**src/rtl/fifo_read_packer_if.sv**
```systemverilog
// fifo_read_packer_if: FIFO read-side and packed-word handshake signals.
// The master modport is the packer; the slave modport is its environment.
interface fifo_read_packer_if #(
  parameter int DSIZE = 8,
  parameter int WORDS = 4,
  parameter int CSIZE = 16
);
  localparam int CW = $clog2(WORDS) + 1;

  logic [DSIZE-1:0]       rdata;
  logic                   rempty;
  logic                   rinc;
  logic                   flush;
  logic [DSIZE*WORDS-1:0] out_data;
  logic [CW-1:0]          out_cnt;
  logic                   out_valid;
  logic                   out_ready;
  logic [CSIZE-1:0]       word_count;

  modport master (
    input  rdata, rempty, flush, out_ready,
    output rinc, out_data, out_cnt, out_valid, word_count
  );

  modport slave (
    output rdata, rempty, flush, out_ready,
    input  rinc, out_data, out_cnt, out_valid, word_count
  );
endinterface

```
**src/rtl/fifo_read_packer.sv**
```systemverilog
// fifo_read_packer: drains a show-ahead FIFO in the rclk domain, packs WORDS
// consecutive entries into one wide word and offers it over valid/ready.
// A flush pulse emits a partially filled word.
// Optional build macro PACK_BIG_ENDIAN_EN: slot 0 lands in the top DSIZE bits
// and partial words are left-aligned; otherwise slot 0 is in the low bits.
module fifo_read_packer #(
  parameter int DSIZE = 8,
  parameter int WORDS = 4,
  parameter int CSIZE = 16
) (
  input  logic               rclk,
  input  logic               rrst,
  fifo_read_packer_if.master bus
);
  localparam int IW = $clog2(WORDS);
  localparam int CW = $clog2(WORDS) + 1;

  typedef enum logic {FILL = 1'b0, HOLD = 1'b1} state_t;

  state_t                      state_q;
  logic [IW-1:0]               idx_q;
  logic [WORDS-1:0][DSIZE-1:0] slots_q;
  logic [WORDS-1:0][DSIZE-1:0] slots_d;
  logic [DSIZE*WORDS-1:0]      out_data_q;
  logic [DSIZE*WORDS-1:0]      out_data_d;
  logic [CW-1:0]               out_cnt_q;
  logic [CW-1:0]               out_cnt_d;
  logic                        out_valid_q;
  logic [CSIZE-1:0]            word_count_q;
  logic                        pop;
  logic                        emit;

  // Pop decision, slot update with the entry being popped, and packed view.
  always_comb begin
    pop      = (state_q == FILL) && !bus.rempty && !rrst;
    bus.rinc = pop;

    slots_d = slots_q;
    if (pop) begin
      slots_d[idx_q] = bus.rdata;
    end

    // Unused slots are zero because the slot store is cleared at handshake.
    out_data_d = '0;
    for (int unsigned i = 0; i < WORDS; i++) begin
`ifdef PACK_BIG_ENDIAN_EN
      out_data_d[(WORDS - 1 - i) * DSIZE +: DSIZE] = slots_d[i];
`else
      out_data_d[i * DSIZE +: DSIZE] = slots_d[i];
`endif
    end

    out_cnt_d = pop ? CW'(idx_q) + CW'(1) : CW'(idx_q);

    // A full word or a flush with at least one entry (held or being popped).
    emit = (state_q == FILL) &&
           ((pop && (idx_q == IW'(WORDS - 1))) ||
            (bus.flush && (pop || (idx_q != '0))));
  end

  // FILL/HOLD state machine with registered handshake outputs.
  always_ff @(posedge rclk) begin
    if (rrst) begin
      state_q      <= FILL;
      idx_q        <= '0;
      slots_q      <= '0;
      out_data_q   <= '0;
      out_cnt_q    <= '0;
      out_valid_q  <= 1'b0;
      word_count_q <= '0;
    end else begin
      case (state_q)
        FILL: begin
          slots_q <= slots_d;
          if (pop) begin
            idx_q <= idx_q + IW'(1);
          end
          if (emit) begin
            state_q     <= HOLD;
            out_valid_q <= 1'b1;
            out_cnt_q   <= out_cnt_d;
            out_data_q  <= out_data_d;
            idx_q       <= '0;
          end
        end
        HOLD: begin
          if (bus.out_ready) begin
            state_q      <= FILL;
            out_valid_q  <= 1'b0;
            slots_q      <= '0;
            word_count_q <= word_count_q + CSIZE'(1);
          end
        end
        default: state_q <= FILL;
      endcase
    end
  end

  assign bus.out_data   = out_data_q;
  assign bus.out_cnt    = out_cnt_q;
  assign bus.out_valid  = out_valid_q;
  assign bus.word_count = word_count_q;
endmodule
```
**src/flat_wrapper.sv**
```systemverilog
// flat-port wrapper written by rule: the top's interface ports become plain ports
module fifo_read_packer_flat 
#(
  parameter int DSIZE = 8,
  parameter int WORDS = 4,
  parameter int CSIZE = 16
)
  (rclk, rrst, bus_rdata, bus_rempty, bus_flush, bus_out_ready, bus_rinc, bus_out_data, bus_out_cnt, bus_out_valid, bus_word_count);
  fifo_read_packer_if #(.DSIZE(DSIZE), .WORDS(WORDS), .CSIZE(CSIZE)) bus_i ();
  input  logic rclk;
  input  logic rrst;
  input wire logic [$bits(bus_i.rdata)-1:0] bus_rdata;
  input wire logic [$bits(bus_i.rempty)-1:0] bus_rempty;
  input wire logic [$bits(bus_i.flush)-1:0] bus_flush;
  input wire logic [$bits(bus_i.out_ready)-1:0] bus_out_ready;
  output wire logic [$bits(bus_i.rinc)-1:0] bus_rinc;
  output wire logic [$bits(bus_i.out_data)-1:0] bus_out_data;
  output wire logic [$bits(bus_i.out_cnt)-1:0] bus_out_cnt;
  output wire logic [$bits(bus_i.out_valid)-1:0] bus_out_valid;
  output wire logic [$bits(bus_i.word_count)-1:0] bus_word_count;
  assign bus_i.rdata = bus_rdata;
  assign bus_i.rempty = bus_rempty;
  assign bus_i.flush = bus_flush;
  assign bus_i.out_ready = bus_out_ready;
  assign bus_rinc = bus_i.rinc;
  assign bus_out_data = bus_i.out_data;
  assign bus_out_cnt = bus_i.out_cnt;
  assign bus_out_valid = bus_i.out_valid;
  assign bus_word_count = bus_i.word_count;
  fifo_read_packer #(.DSIZE(DSIZE), .WORDS(WORDS), .CSIZE(CSIZE)) u_core (.rclk(rclk), .rrst(rrst), .bus(bus_i));
endmodule
```
**config.mk**
```make
export PLATFORM = asap7
export DESIGN_NAME = fifo_read_packer_flat
export DESIGN_NICKNAME = d
export VERILOG_FILES = /design/src/rtl/fifo_read_packer_if.sv /design/src/rtl/fifo_read_packer.sv /design/src/flat_wrapper.sv
export SDC_FILE = /design/constraint.sdc
export NUM_CORES = 1
export LEC_CHECK = 0
export BUFFER_PORTS_ARGS = -buffer_cell BUFx4_ASAP7_75t_R
export CORE_UTILIZATION = 50
export CORNER = BC
export CTS_CLUSTER_DIAMETER = 30
export CTS_CLUSTER_SIZE = 10
export DETAILED_ROUTE_END_ITERATION = 8
export PLACE_DENSITY_LB_ADDON = 0.08
export SYNTH_ARGS = -nofsm -noshare
export SYNTH_HDL_FRONTEND = slang
export SYNTH_SLANG_ARGS = --single-unit
```
**constraint.sdc**
```tcl
# times in ps, capacitances in fF
create_clock -name rclk -period 175 [get_ports rclk]
set_input_delay 17.5 -clock rclk [delete_from_list [all_inputs] [get_ports rclk]]
set_output_delay 17.5 -clock rclk [all_outputs]
set_load 1 [all_outputs]
```
=== Yosys cells after proc, flatten, opt, wreduce, memory -nomap -nowiden ===
Cells that the tools add are included.

* Bits in writable memories: 0
* Output and inout port bits: 53
* Memories: 0
* Logic and storage cells: 50
* Flip-flop bits (word level): 87
* Bits in read-only memories: 0
* Bits in latches: 0
* Input port bits: 13

* Div/mod/pow operators: 0
* Mux-type cells: 15
* Bitwise logic cells: 1
* $lt $le $gt $ge: 2
* Reductions and logical operators: 16
* Shift operators: 0
* Multipliers: 0
* Equal/unequal tests: 3
* Add/subtract/negate cells: 3

{| class="wikitable"
|+ Operators with widths
! operator !! count
|-
| 32-bit 2-to-1 mux || 2
|-
| 32-bit case mux with 2 select lines || 1
|-
| 32-bit bitwise mux || 1
|-
| 16-bit by 1-bit adder with 16-bit output (second input constant) || 1
|-
| 8-bit demux with 2-bit select || 1
|-
| 8-bit 2-to-1 mux || 1
|-
| 2-bit AND reduction || 4
|-
| 1-bit logical AND || 6
|-
| 1-bit 2-to-1 mux || 4
|-
| 2-bit 2-to-1 mux || 2
|-
| 1-bit case mux with 2 select lines || 2
|-
| 2-bit nonzero test || 2
|-
| 2-bit by 1-bit adder with 3-bit output (second input constant) || 1
|-
| 2-bit by 3-bit less-than comparator with 1-bit output (second input constant) || 1
|-
| 3-bit 2-to-1 mux || 1
|-
| 2-bit by 1-bit adder with 2-bit output (second input constant) || 1
|-
| 2-bit equality test (second input constant) || 1
|-
| 2-bit by 1-bit >= comparator with 1-bit output (second input constant) || 1
|-
| 1-bit zero test || 2
|-
| 1-bit logical OR || 2
|-
| 2-bit by 1-bit != test with 1-bit output (second input constant) || 1
|-
| 2-bit != test (second input constant) || 1
|-
| 1-bit inverter || 1
|}

=== Longest topological paths before layout ===
Gate-level depths: netlist of run 1.

* Depth after elaboration: 9
* Mapped depth: 8
* Depth with buffers taken out: 4

=== Worst setup path before layout of run 1 ===
OpenSTA, ideal clock, no wires.

* Kind: register -> register
* From: register u_core.idx_q[0]
* To: register u_core.out_data_q[0] (netlist: u_core.bus.out_data[0])
* Clock period less this slack: 200.6 ps
* Slack: -25.6 ps
* Required time: 160.8 ps
* Buffers on the path: 3
* Setup time: 14.2 ps
* Arrival time: 186.5 ps
* Stages on the path, launching flop included: 8
* Path through: DFFHQNx1 OA211x2 BUFx3 OR2x2 BUFx3 BUFx3 AO21x1 OAI22x1

* Word-level cells in the longest chain between the ends: 6
* Elaborated cells on any way between the ends: 15
* Those cells by class: order compare: 2; eq/ne: 1; mux: 4; reduce/logical: 8

{| class="wikitable"
|+ Ends and longest elaborated chain
! what !! RTL line !! source
|-
| from (decl) || fifo_read_packer.sv:21 || <nowiki>logic [IW-1:0] idx_q;</nowiki>
|-
| from (signal assigned) || fifo_read_packer.sv:76 || <nowiki>idx_q <= idx_q + IW'(1);</nowiki>
|-
| 2-bit by 3-bit less-than comparator with 1-bit output (not written as such), or another cell as far along || fifo_read_packer.sv:40 || <nowiki>slots_d[idx_q] = bus.rdata;</nowiki>
|-
| 1-bit logical AND (not written as such) or 1-bit logical OR (tied branches) || fifo_read_packer.sv:40, fifo_read_packer.sv:58 ||
|-
| 8-bit 2-to-1 mux (not written as such) or 1-bit logical AND (tied branches) || fifo_read_packer.sv:40, fifo_read_packer.sv:58 ||
|-
| 8-bit demux with 2-bit select or 1-bit logical OR (tied branches) || fifo_read_packer.sv:40, fifo_read_packer.sv:57 ||
|-
| 32-bit bitwise mux or 1-bit logical AND (tied branches) || fifo_read_packer.sv:40, fifo_read_packer.sv:56 ||
|-
| 32-bit 2-to-1 mux or 2-bit AND reduction (tied branches) || n/a ||
|-
| to (signal assigned) || fifo_read_packer.sv:82 || <nowiki>out_data_q <= out_data_d;</nowiki>
|-
| to (decl) || fifo_read_packer.sv:24 || <nowiki>logic [DSIZE*WORDS-1:0] out_data_q;</nowiki>
|}

Several ways; a longest one is shown, not always the timed one.
A chain may end at the register's enable or synchronous reset.

=== Worst setup path after layout of run 1 ===
* From: register u_core.idx_q[0]
* To: register u_core.out_data_q[8] (netlist: u_core.bus.out_data[8])

Same word-level chain as after synthesis.

==> impl_metrics.py, run 1 <==
metrics = {
    "worst_setup_path": {
        "critPathLaunchType": "flip-flop",
        "cp.required_ps": 210,
        "cp_max_fo": 16,
        "slowest_stage": "DFFHQNx2",
        "end_kind": "flip-flop",
        "ff2ff_setup_slack_ps": 3,
        "crit_type": "flip-flop to flip-flop",
        "crit_chain": "OA211x2 > OR2x6 > BUFx12f > AND3x1 > AOI211x1",
        "max_stage_delay_ps": 48,
        "crit_buf_inv": 1,
        "crit_arrival_ps": 207,
        "cpLargestDelayFamily": "compound AO/OA/AOI/OAI gates",
    },
    "timing": {
        "setup_tns_ps": 0,
        "setup_viol": 0,
        "period_needed_ps": 172,
        "slew_viol_final": 0,
        "grt_setup_unrepaired": "yes",
        "worst_slew_pin_slew_ps": 68.7,
        "skew_ps": 2.61,
        "fmax_mhz": 5820,
        "fin_crit_sh": 0.982,
        "finalHoldViolations": 0,
        "maxSlewHeadroom": 0.785,
    },
    "global_route": {
        "track_usage": 0.0928,
        "grt_first_pass_wirelength_um": 1980,
        "grt_overflow": 0,
        "grt_max_degree": 22,
        "first_global_vias": 4188,
    },
    "worst_hold_path": {
        "hold_path_class": "input port to flip-flop",
    },
    "drt": {
        "antenna_left": 0,
        "drc_errors": 0,
        "num_vias": 4451,
        "dr_wl_m3_um": 586,
        "routed_wl_um": 1260,
        "m4_length_um": 104,
        "first_iter_violations": 55,
        "firstDrtPassIters": 4,
        "wl_m2_um": 525,
        "avgRoutedWirePerCell_um": 1.93,
        "vias_per_cell": 6.79,
    },
    "job": {
        "maxCapViolCount": 0,
    },
    "synth": {
        "synth_comb_area_leader": "compound AO/OA/AOI/OAI gates",
        "yosys_warnings": 1,
        "syn_area_um2": 60.1,
        "synth.area.top_cells": "DFFHQNx1 (42%), INVx1 (7.4%), AOI211x1 (6.7%)",
        "ys_ff_latch": 87,
        "yosys.area_share.simple": 0.206,
        "synth_fp_nets": 487,
        "synth_top_area_cell": "DFFHQNx1",
        "synth-xor-area-share": 0.00533,
        "yosysSeqAreaShare": 0.422,
        "async_reset_ff_frac": 0,
        "synth-adder-area-share": 0,
        "synth_compound_area_frac": 0.250,
        "avgSynthCellArea_um2": 0.127,
        "yosys-top-cells-count": "INVx1 (102), DFFHQNx1 (87), OA21x2 (36)",
        "netlist.area_leader.share": 0.422,
        "synth_cell_types": 31,
        "synthFlopType": "DFFHQNx1",
        "synth_most_common_cell": "INVx1",
        "syn_inst": 474,
    },
    "die": {
        "dieArea_um2": 168,
        "initial_core_util": 0.510,
        "boundaryPins": 66,
        "rows": 40,
        "core-area_um2": 118,
        "die_w_um": 13.0,
        "die_y_um": 13.0,
    },
    "clocking": {
        "cts_num_sinks": 87,
        "clk_path_buf_depth": 2,
        "cts_tree": "done",
        "cts.reportedPaths.clkPinSlew_ps": 19,
        "cts-root-buf": "BUFx4",
        "htreeDepth": 3,
        "cts_buffers": 9,
        "clk_latency_ps": 48,
    },
    "layout": {
        "final_cell_area_um2": 73.4,
        "synthToLayoutAreaGrowth_pct": 22.1,
        "layout-drive-gt1-share": 0.365,
        "diodes": 0,
        "fin_nets": 584,
        "nFillCells": 649,
        "final_util": 0.623,
        "multiInputGateArea_um2": 27.9,
        "seq_area_um2": 25.4,
    },
    "placed_design": {
        "gp_congestion": 0.570,
        "detailed_place_hpwl_um": 925,
        "portBuffers": 65,
        "dpl-instance-area_um2": 70.3,
    },
    "power": {
        "power.leakage_nw": 48.8,
        "ir_drop_mv": 8.94,
        "p_per_area_nw_per_um2": 21100,
    },
    "run_status": {
        "outcome": "finished clean",
    },
}
[power by group]
group	internal, mW	total (mW)	switching [mW]
registers	0.801	0.820	0.0193
logic	0.158	0.293	0.135
clock network	0.193	0.436	0.243
total	1.15	1.55	0.398
[cell usage in the layout, fill, tap and decap left out, drive strengths merged, types with 2 or more instances in the layout]
cell type and count:
AND2 11, AND3 34, AND4 5, AND5 3, AO21 18, AO22 16, AO31 3, AO32 9
AOI211 23, BUF 132, DFFHQN 87, INV 102, NAND2 6, NOR2 14, OA21 36, OA211 11
OR2 7, OR3 30, OR4 13, OR5 9, XNOR2 2
[path summary, 6_finish.rpt]
path	start	endpoint	cells past startpoint
worst max-delay path	u_core.idx_q[0]$_SDFFE_PP0P_	u_core.bus.out_data[8]$_SDFFE_PP0P_	5
worst min-delay path	bus_rdata[5]	u_core.slots_q[5]$_SDFFE_PP0P_	3
worst max register to register	u_core.idx_q[0]$_SDFFE_PP0P_	u_core.bus.out_data[8]$_SDFFE_PP0P_	5
worst min register to register	u_core.slots_q[10]$_SDFFE_PP0P_	u_core.slots_q[10]$_SDFFE_PP0P_	2
[flip-flops by register name (all words and copies together), names as in the netlist]
| register | count |
|---|---|
| u_core.slots_q | 32 |
| u_core.bus.out_data | 32 |
| u_core.bus.out_cnt | 3 |
| u_core.state_q | 1 |
| u_core.bus.out_valid | 1 |
| u_core.idx_q | 2 |
| u_core.bus.word_count | 16 |
[cell type report]
cell class              count  share of cell area
clock buffers              16              0.0213
inverters                 102              0.0610
multi-input cells         255               0.381
flip-flops and latches     87               0.346
well taps                  80              0.0318
repair buffers            116               0.159
[metal layers]
layer | GRT usage | share of wire | up-vias
M3 | 0.180 | 0.46 | 252
M4 | 0.0211 | 0.082 | 48
M7 | 0 | 0 | -
M2 | 0.217 | 0.42 | 2334
M1 | - | - | 1817
M6 | 0 | 0 | 0
M5 | 0.0368 | 0.037 | 0
[stage by stage]
step                      hold WS [ps]  setup slack (ps)  std cells  power [mW]
after floorplan                   21.9             -18.6        474        1.05
after global placement            43.8              5.01        624        1.13
after detailed placement          43.6              2.85        624        1.13
after CTS                         2.82              1.25        650        1.55
after global routing              1.64            -0.343        656        1.59
final                             4.79              3.09        656        1.55
[kinds of logic (layout without fill, tap and decap cells)]
family                    Yosys count  in the layout
DFF                                87             87
buffers and inverters             132            234
AOI/OAI and AO/OA                 120            120
xor gates and xnor gates            2              2
and+or+nand+nor                   133            133
[tightest hold or removal path: stages]
cell    delay (ps)
BUFx2           10
BUFx4           20
AO22x1          17
[repair_timing]
action | 4_1_cts | 5_1_grt
hold buffers | 10 | 0
endpoints found under the hold margin | 28 | 0
cloned | 0 | 2
setup buffers | 0 | 4
endpoints found under the setup margin | 2 | 18
gates resized for setup | 5 | 5
pin swaps | 0 | 5
Note: power is estimated with default switching activity, not from simulation.
==> inputs of run 2 (changes only) <==
--- a/config.mk
+++ b/config.mk
@@ -6,6 +6,7 @@
 export NUM_CORES = 1
 export LEC_CHECK = 0
 export BUFFER_PORTS_ARGS = -buffer_cell BUFx4_ASAP7_75t_R
+export CAP_MARGIN = 20
 export CORE_UTILIZATION = 50
 export CORNER = BC
 export CTS_CLUSTER_DIAMETER = 30
==> constraint.sdc (replaced) <==
# times in ps, capacitances in fF
create_clock -name rclk -period 175 [get_ports rclk]
set_input_delay 17.5 -clock rclk [delete_from_list [all_inputs] [get_ports rclk]]
set_output_delay 17.5 -clock rclk [all_outputs]
set_load 2 [all_outputs]
==> run 2 against run 1 <==
Fmax did not move. Register-to-register slack hardly changed. Final cell count unchanged. Sequential cell count unchanged. Non-clock buffer count unchanged. Count of clock-buffer cells in the layout is the same. Hold slack unchanged. Critical path depth unchanged. Global-route usage unchanged. Critical endpoint unchanged.
==> impl_metrics.py, run 2 (synthesis gave the netlist of run 1 again) <==
metrics = {
    "drt": {
        "routed_wl_um": 1260,
        "dr_wl_m3_um": 586,
        "avgRoutedWirePerCell_um": 1.93,
        "routed.top_layer": "M5",
        "vias_per_cell": 6.79,
        "num_vias": 4451,
        "wl_m2_um": 525,
        "first_iter_violations": 55,
        "firstDrtPassIters": 4,
        "antenna_left": 0,
        "drc_errors": 0,
        "m4_length_um": 104,
    },
    "run_status": {
        "outcome": "finished clean",
    },
    "clocking": {
        "clk_path_buf_depth": 2,
        "cts-root-buf": "BUFx4",
        "cts_buffers": 9,
        "clk_latency_ps": 48,
        "htreeDepth": 3,
        "cts_tree": "done",
        "cts_num_sinks": 87,
        "cts.reportedPaths.clkPinSlew_ps": 19,
    },
    "layout": {
        "diodes": 0,
        "synthToLayoutAreaGrowth_pct": 22.1,
        "layout_commonest_cell": "INVx1",
        "final_cells": 656,
        "fin_nets": 584,
        "mostFrequentLayoutCells": "INVx1 (101), DFFHQNx1 (85), BUFx4 (73)",
        "final_util": 0.623,
        "layout-drive-gt1-share": 0.365,
    },
    "die": {
        "rows": 40,
        "boundaryPins": 66,
        "die_y_um": 13.0,
        "dieArea_um2": 168,
        "initial_core_util": 0.510,
        "core-area_um2": 118,
        "die_w_um": 13.0,
    },
    "power": {
        "p_per_area_nw_per_um2": 21200,
        "ir_drop_mv": 9.01,
        "power.leakage_nw": 48.8,
        "power_mw": 1.56,
    },
    "placed_design": {
        "placed_cells": 624,
        "gp_congestion": 0.570,
        "portBuffers": 65,
        "detailed_place_hpwl_um": 925,
    },
    "global_route": {
        "grt_max_degree": 22,
        "grt_overflow": 0,
        "track_usage": 0.0928,
        "grt_first_pass_wirelength_um": 1980,
        "first_global_vias": 4188,
    },
    "timing": {
        "fmax_mhz": 5820,
        "skew_ps": 2.61,
        "grt_setup_unrepaired": "yes",
        "fin_crit_sh": 0.982,
        "setup_viol": 0,
        "period_needed_ps": 172,
        "slew_viol_final": 0,
        "worst_slew_pin_slew_ps": 68.7,
        "maxSlewHeadroom": 0.785,
        "finalHoldViolations": 0,
    },
    "worst_setup_path": {
        "crit_type": "flip-flop to flip-flop",
        "cp.required_ps": 210,
        "crit_arrival_ps": 207,
        "critPathLaunchType": "flip-flop",
        "end_kind": "flip-flop",
        "cp_max_fo": 16,
    },
    "job": {
        "maxCapViolCount": 0,
    },
    "worst_hold_path": {
        "hold_path_class": "input port to flip-flop",
    },
}
run 2: cell count changes in the layout (fill, tap and decap cells not counted):
cell and change:
BUFx4 -1, BUFx4f +1
run 2: final timing paths:
check	from	slack, ps	endpoint	cells after the start
min reg2reg	u_core.slots_q[10]$_SDFFE_PP0P_	44	u_core.slots_q[10]$_SDFFE_PP0P_	2
max reg2reg	u_core.idx_q[0]$_SDFFE_PP0P_	3	u_core.bus.out_data[8]$_SDFFE_PP0P_	5
min	bus_rdata[5]	5	u_core.slots_q[5]$_SDFFE_PP0P_	3
max	u_core.idx_q[0]$_SDFFE_PP0P_	3	u_core.bus.out_data[8]$_SDFFE_PP0P_	5
run 2: power by group:
group	switching, mW	leakage, nW	total [mW]	internal (mW)
sequential	0.0193	14.3	0.820	0.801
combinational	0.144	33.3	0.303	0.158
clock	0.243	1.12	0.436	0.193
total	0.407	48.8	1.56	1.15
run 2: stage by stage:
step	instance area (µm²)	setup slack, ps	hold slack (ps)	TNS (ps)
2_1_floorplan	60.8	-18.6	21.9	-385
4_1_cts	72.7	1.50	2.82	0
6_report	73.4	3.09	4.79	0
5_1_grt	73.4	-0.343	1.64	-0.848
3_5_place_dp	70.3	2.85	43.6	0
3_3_place_gp	70.3	5.01	43.8	0
run 2: worst max-delay path, stage by stage, from the launching register on:
cell and delay, ps:
DFFHQNx2 48, OA211x2 37, OR2x6 24, BUFx12f 16, AND3x1 16, AOI211x1 11
run 2: layout make-up:
class,instances,area [µm²]
flip-flops and latches,87,25.4
repair buffers,116,11.7
multi-input cells,255,27.9
well taps,80,2.33
inverters,102,4.48
clock buffers,16,1.56
fillers,648,44.4
run 2: metal layers:
layer	global-route usage	up-vias
M2	0.217	2334
M4	0.0211	48
M1	-	1817
M3	0.180	252
M6	0	0
M7	0	-
M5	0.0368	0
run 2: repair_timing:
item,4_1_cts,5_1_grt
gates cloned,0,2
endpoints found under the setup margin,2,18
pin swaps,0,5
hold endpoints to repair,28,0
hold buffers,10,0
resized for setup,6,5
setup buffers,0,4
==> inputs of run 3 (changes only) <==
==> constraint.sdc (replaced) <==
# times in ps, capacitances in fF
create_clock -name rclk -period 170 [get_ports rclk]
set_input_delay 17 -clock rclk [delete_from_list [all_inputs] [get_ports rclk]]
set_output_delay 17 -clock rclk [all_outputs]
set_load 2 [all_outputs]
==> run 3 against run 2 <==
The run now ends with setup timing unresolved. Design area rose by 1.4%. Fmax fell by 0.32%. First-iteration DRC count rose by 130%. Hold slack got worse by 2.0 ps. Die area did not move.
==> impl_metrics.py, run 3 (synthesis gave the netlist of run 1 again) <==
metrics = {
    "run_status": {
        "outcome": "complete, but fails checks",
        "violations": "setup timing",
    },
    "die": {
        "die_y_um": 13.0,
        "core-area_um2": 118,
        "initial_core_util": 0.510,
        "dieArea_um2": 168,
        "boundaryPins": 66,
        "die_w_um": 13.0,
        "rows": 40,
    },
    "job": {
        "maxCapViolCount": 0,
    },
    "worst_setup_path": {
        "crit_type": "flip-flop to flip-flop",
        "end_kind": "flip-flop",
        "cp.required_ps": 217,
        "cp_max_fo": 8,
        "critPathLaunchType": "flip-flop",
        "crit_arrival_ps": 219,
    },
    "layout": {
        "mostFrequentLayoutCells": "INVx1 (102), DFFHQNx1 (85), BUFx4 (73)",
        "fin_nets": 588,
        "diodes": 0,
        "final_cell_area_um2": 74.5,
        "synthToLayoutAreaGrowth_pct": 23.9,
        "final_util": 0.632,
        "layout_commonest_cell": "INVx1",
        "layout-drive-gt1-share": 0.373,
    },
    "global_route": {
        "grt_first_pass_wirelength_um": 1970,
        "first_global_vias": 4203,
        "track_usage": 0.0919,
        "grt_overflow": 0,
        "grt_max_degree": 23,
    },
    "timing": {
        "setup_ws_ps": -2.46,
        "maxSlewHeadroom": 0.774,
        "skew_ps": 3.31,
        "grt_setup_unrepaired": "yes",
        "period_needed_ps": 172,
        "fmax_mhz": 5800,
        "worst_slew_pin_slew_ps": 72.2,
        "slew_viol_final": 0,
        "finalHoldViolations": 0,
        "setup_viol": 14,
        "fin_crit_sh": 1.01,
    },
    "clocking": {
        "cts_buffers": 9,
        "cts.reportedPaths.clkPinSlew_ps": 19,
        "cts-root-buf": "BUFx4",
        "clk_latency_ps": 48,
        "htreeDepth": 3,
        "cts_tree": "done",
        "cts_num_sinks": 87,
        "clk_path_buf_depth": 2,
    },
    "drt": {
        "routed_wl_um": 1240,
        "wl_m2_um": 510,
        "first_iter_violations": 126,
        "avgRoutedWirePerCell_um": 1.88,
        "vias_per_cell": 6.91,
        "num_vias": 4554,
        "antenna_left": 0,
        "dr_wl_m3_um": 582,
        "drc_errors": 0,
        "firstDrtPassIters": 2,
        "m4_length_um": 108,
    },
    "power": {
        "p_per_area_nw_per_um2": 22600,
        "ir_drop_mv": 12.8,
        "power.leakage_nw": 50.2,
    },
    "placed_design": {
        "gp_congestion": 0.589,
        "detailed_place_hpwl_um": 922,
        "portBuffers": 65,
        "dpl-instance-area_um2": 71.1,
    },
    "worst_hold_path": {
        "hold_path_class": "input port to flip-flop",
    },
}
## run 3: changes by cell type in the layout (fill, tap and decap cells not counted), sizes merged
| cell | delta |
|---|---|
| BUF | +2 |
| INV | +1 |
## run 3: power breakdown
part | internal [mW] | total [mW] | switching, mW
sequential | 0.823 | 0.843 | 0.0196
combinational | 0.166 | 0.317 | 0.151
clock | 0.265 | 0.525 | 0.260
total | 1.25 | 1.68 | 0.431
## run 3: what timing repair did
item                                   CTS  global route
setup endpoints to repair               10            28
resized for setup                        6             6
hold buffers                            10             1
endpoints found under the hold margin   33             1
pin swaps                                0             1
setup buffers                            2             2
## run 3: cell type report
cell class	count	area, µm²
Clock inverter	1	0.102
Sequential cell	87	25.4
Inverter	102	4.46
Tap cell	80	2.33
Fill cell	645	43.3
Multi-Input combinational cell	255	28.2
Timing Repair Buffer	120	12.3
Clock buffer	14	1.76
## run 3: stage by stage
step	TNS, ps	setup WS [ps]	hold WS, ps	power (mW)	instances
2_1_floorplan	-597	-23.6	21.4	1.09	474
3_3_place_gp	0	2.22	43.2	1.18	629
3_5_place_dp	-0.140	-0.140	43.2	1.18	629
4_1_cts	-0.351	-0.351	1.33	1.69	656
5_1_grt	-65.6	-4.40	0.489	1.73	659
6_report	-15.4	-2.46	2.80	1.68	659
## run 3: final timing paths
kind | from | endpoint | slack [ps] | cells past startpoint
worst min register to register | u_core.slots_q[3]$_SDFFE_PP0P_ | u_core.slots_q[3]$_SDFFE_PP0P_ | 44 | 2
worst max-delay path | u_core.idx_q[0]$_SDFFE_PP0P_ | u_core.bus.out_data[24]$_SDFFE_PP0P_ | -2 | 5
worst max register to register | u_core.idx_q[0]$_SDFFE_PP0P_ | u_core.bus.out_data[24]$_SDFFE_PP0P_ | -2 | 5
worst min-delay path | bus_rdata[4] | u_core.slots_q[4]$_SDFFE_PP0P_ | 3 | 3
## run 3: routing by layer
layer  GRT usage  up-vias  part of all wire
M1             -     1824                 -
M2         0.222     2430              0.41
M3         0.173      250              0.47
M4        0.0244       50             0.087
M5        0.0326        0             0.033
M6             0        0                 0
M7             0        -                 0
## run 3: worst max-delay path, stage by stage (launching register included)
cell and delay (ps):
DFFHQNx2 47, OR3x1 25, OR3x2 34, BUFx4f 20, OA211x2 27, OA21x2 17
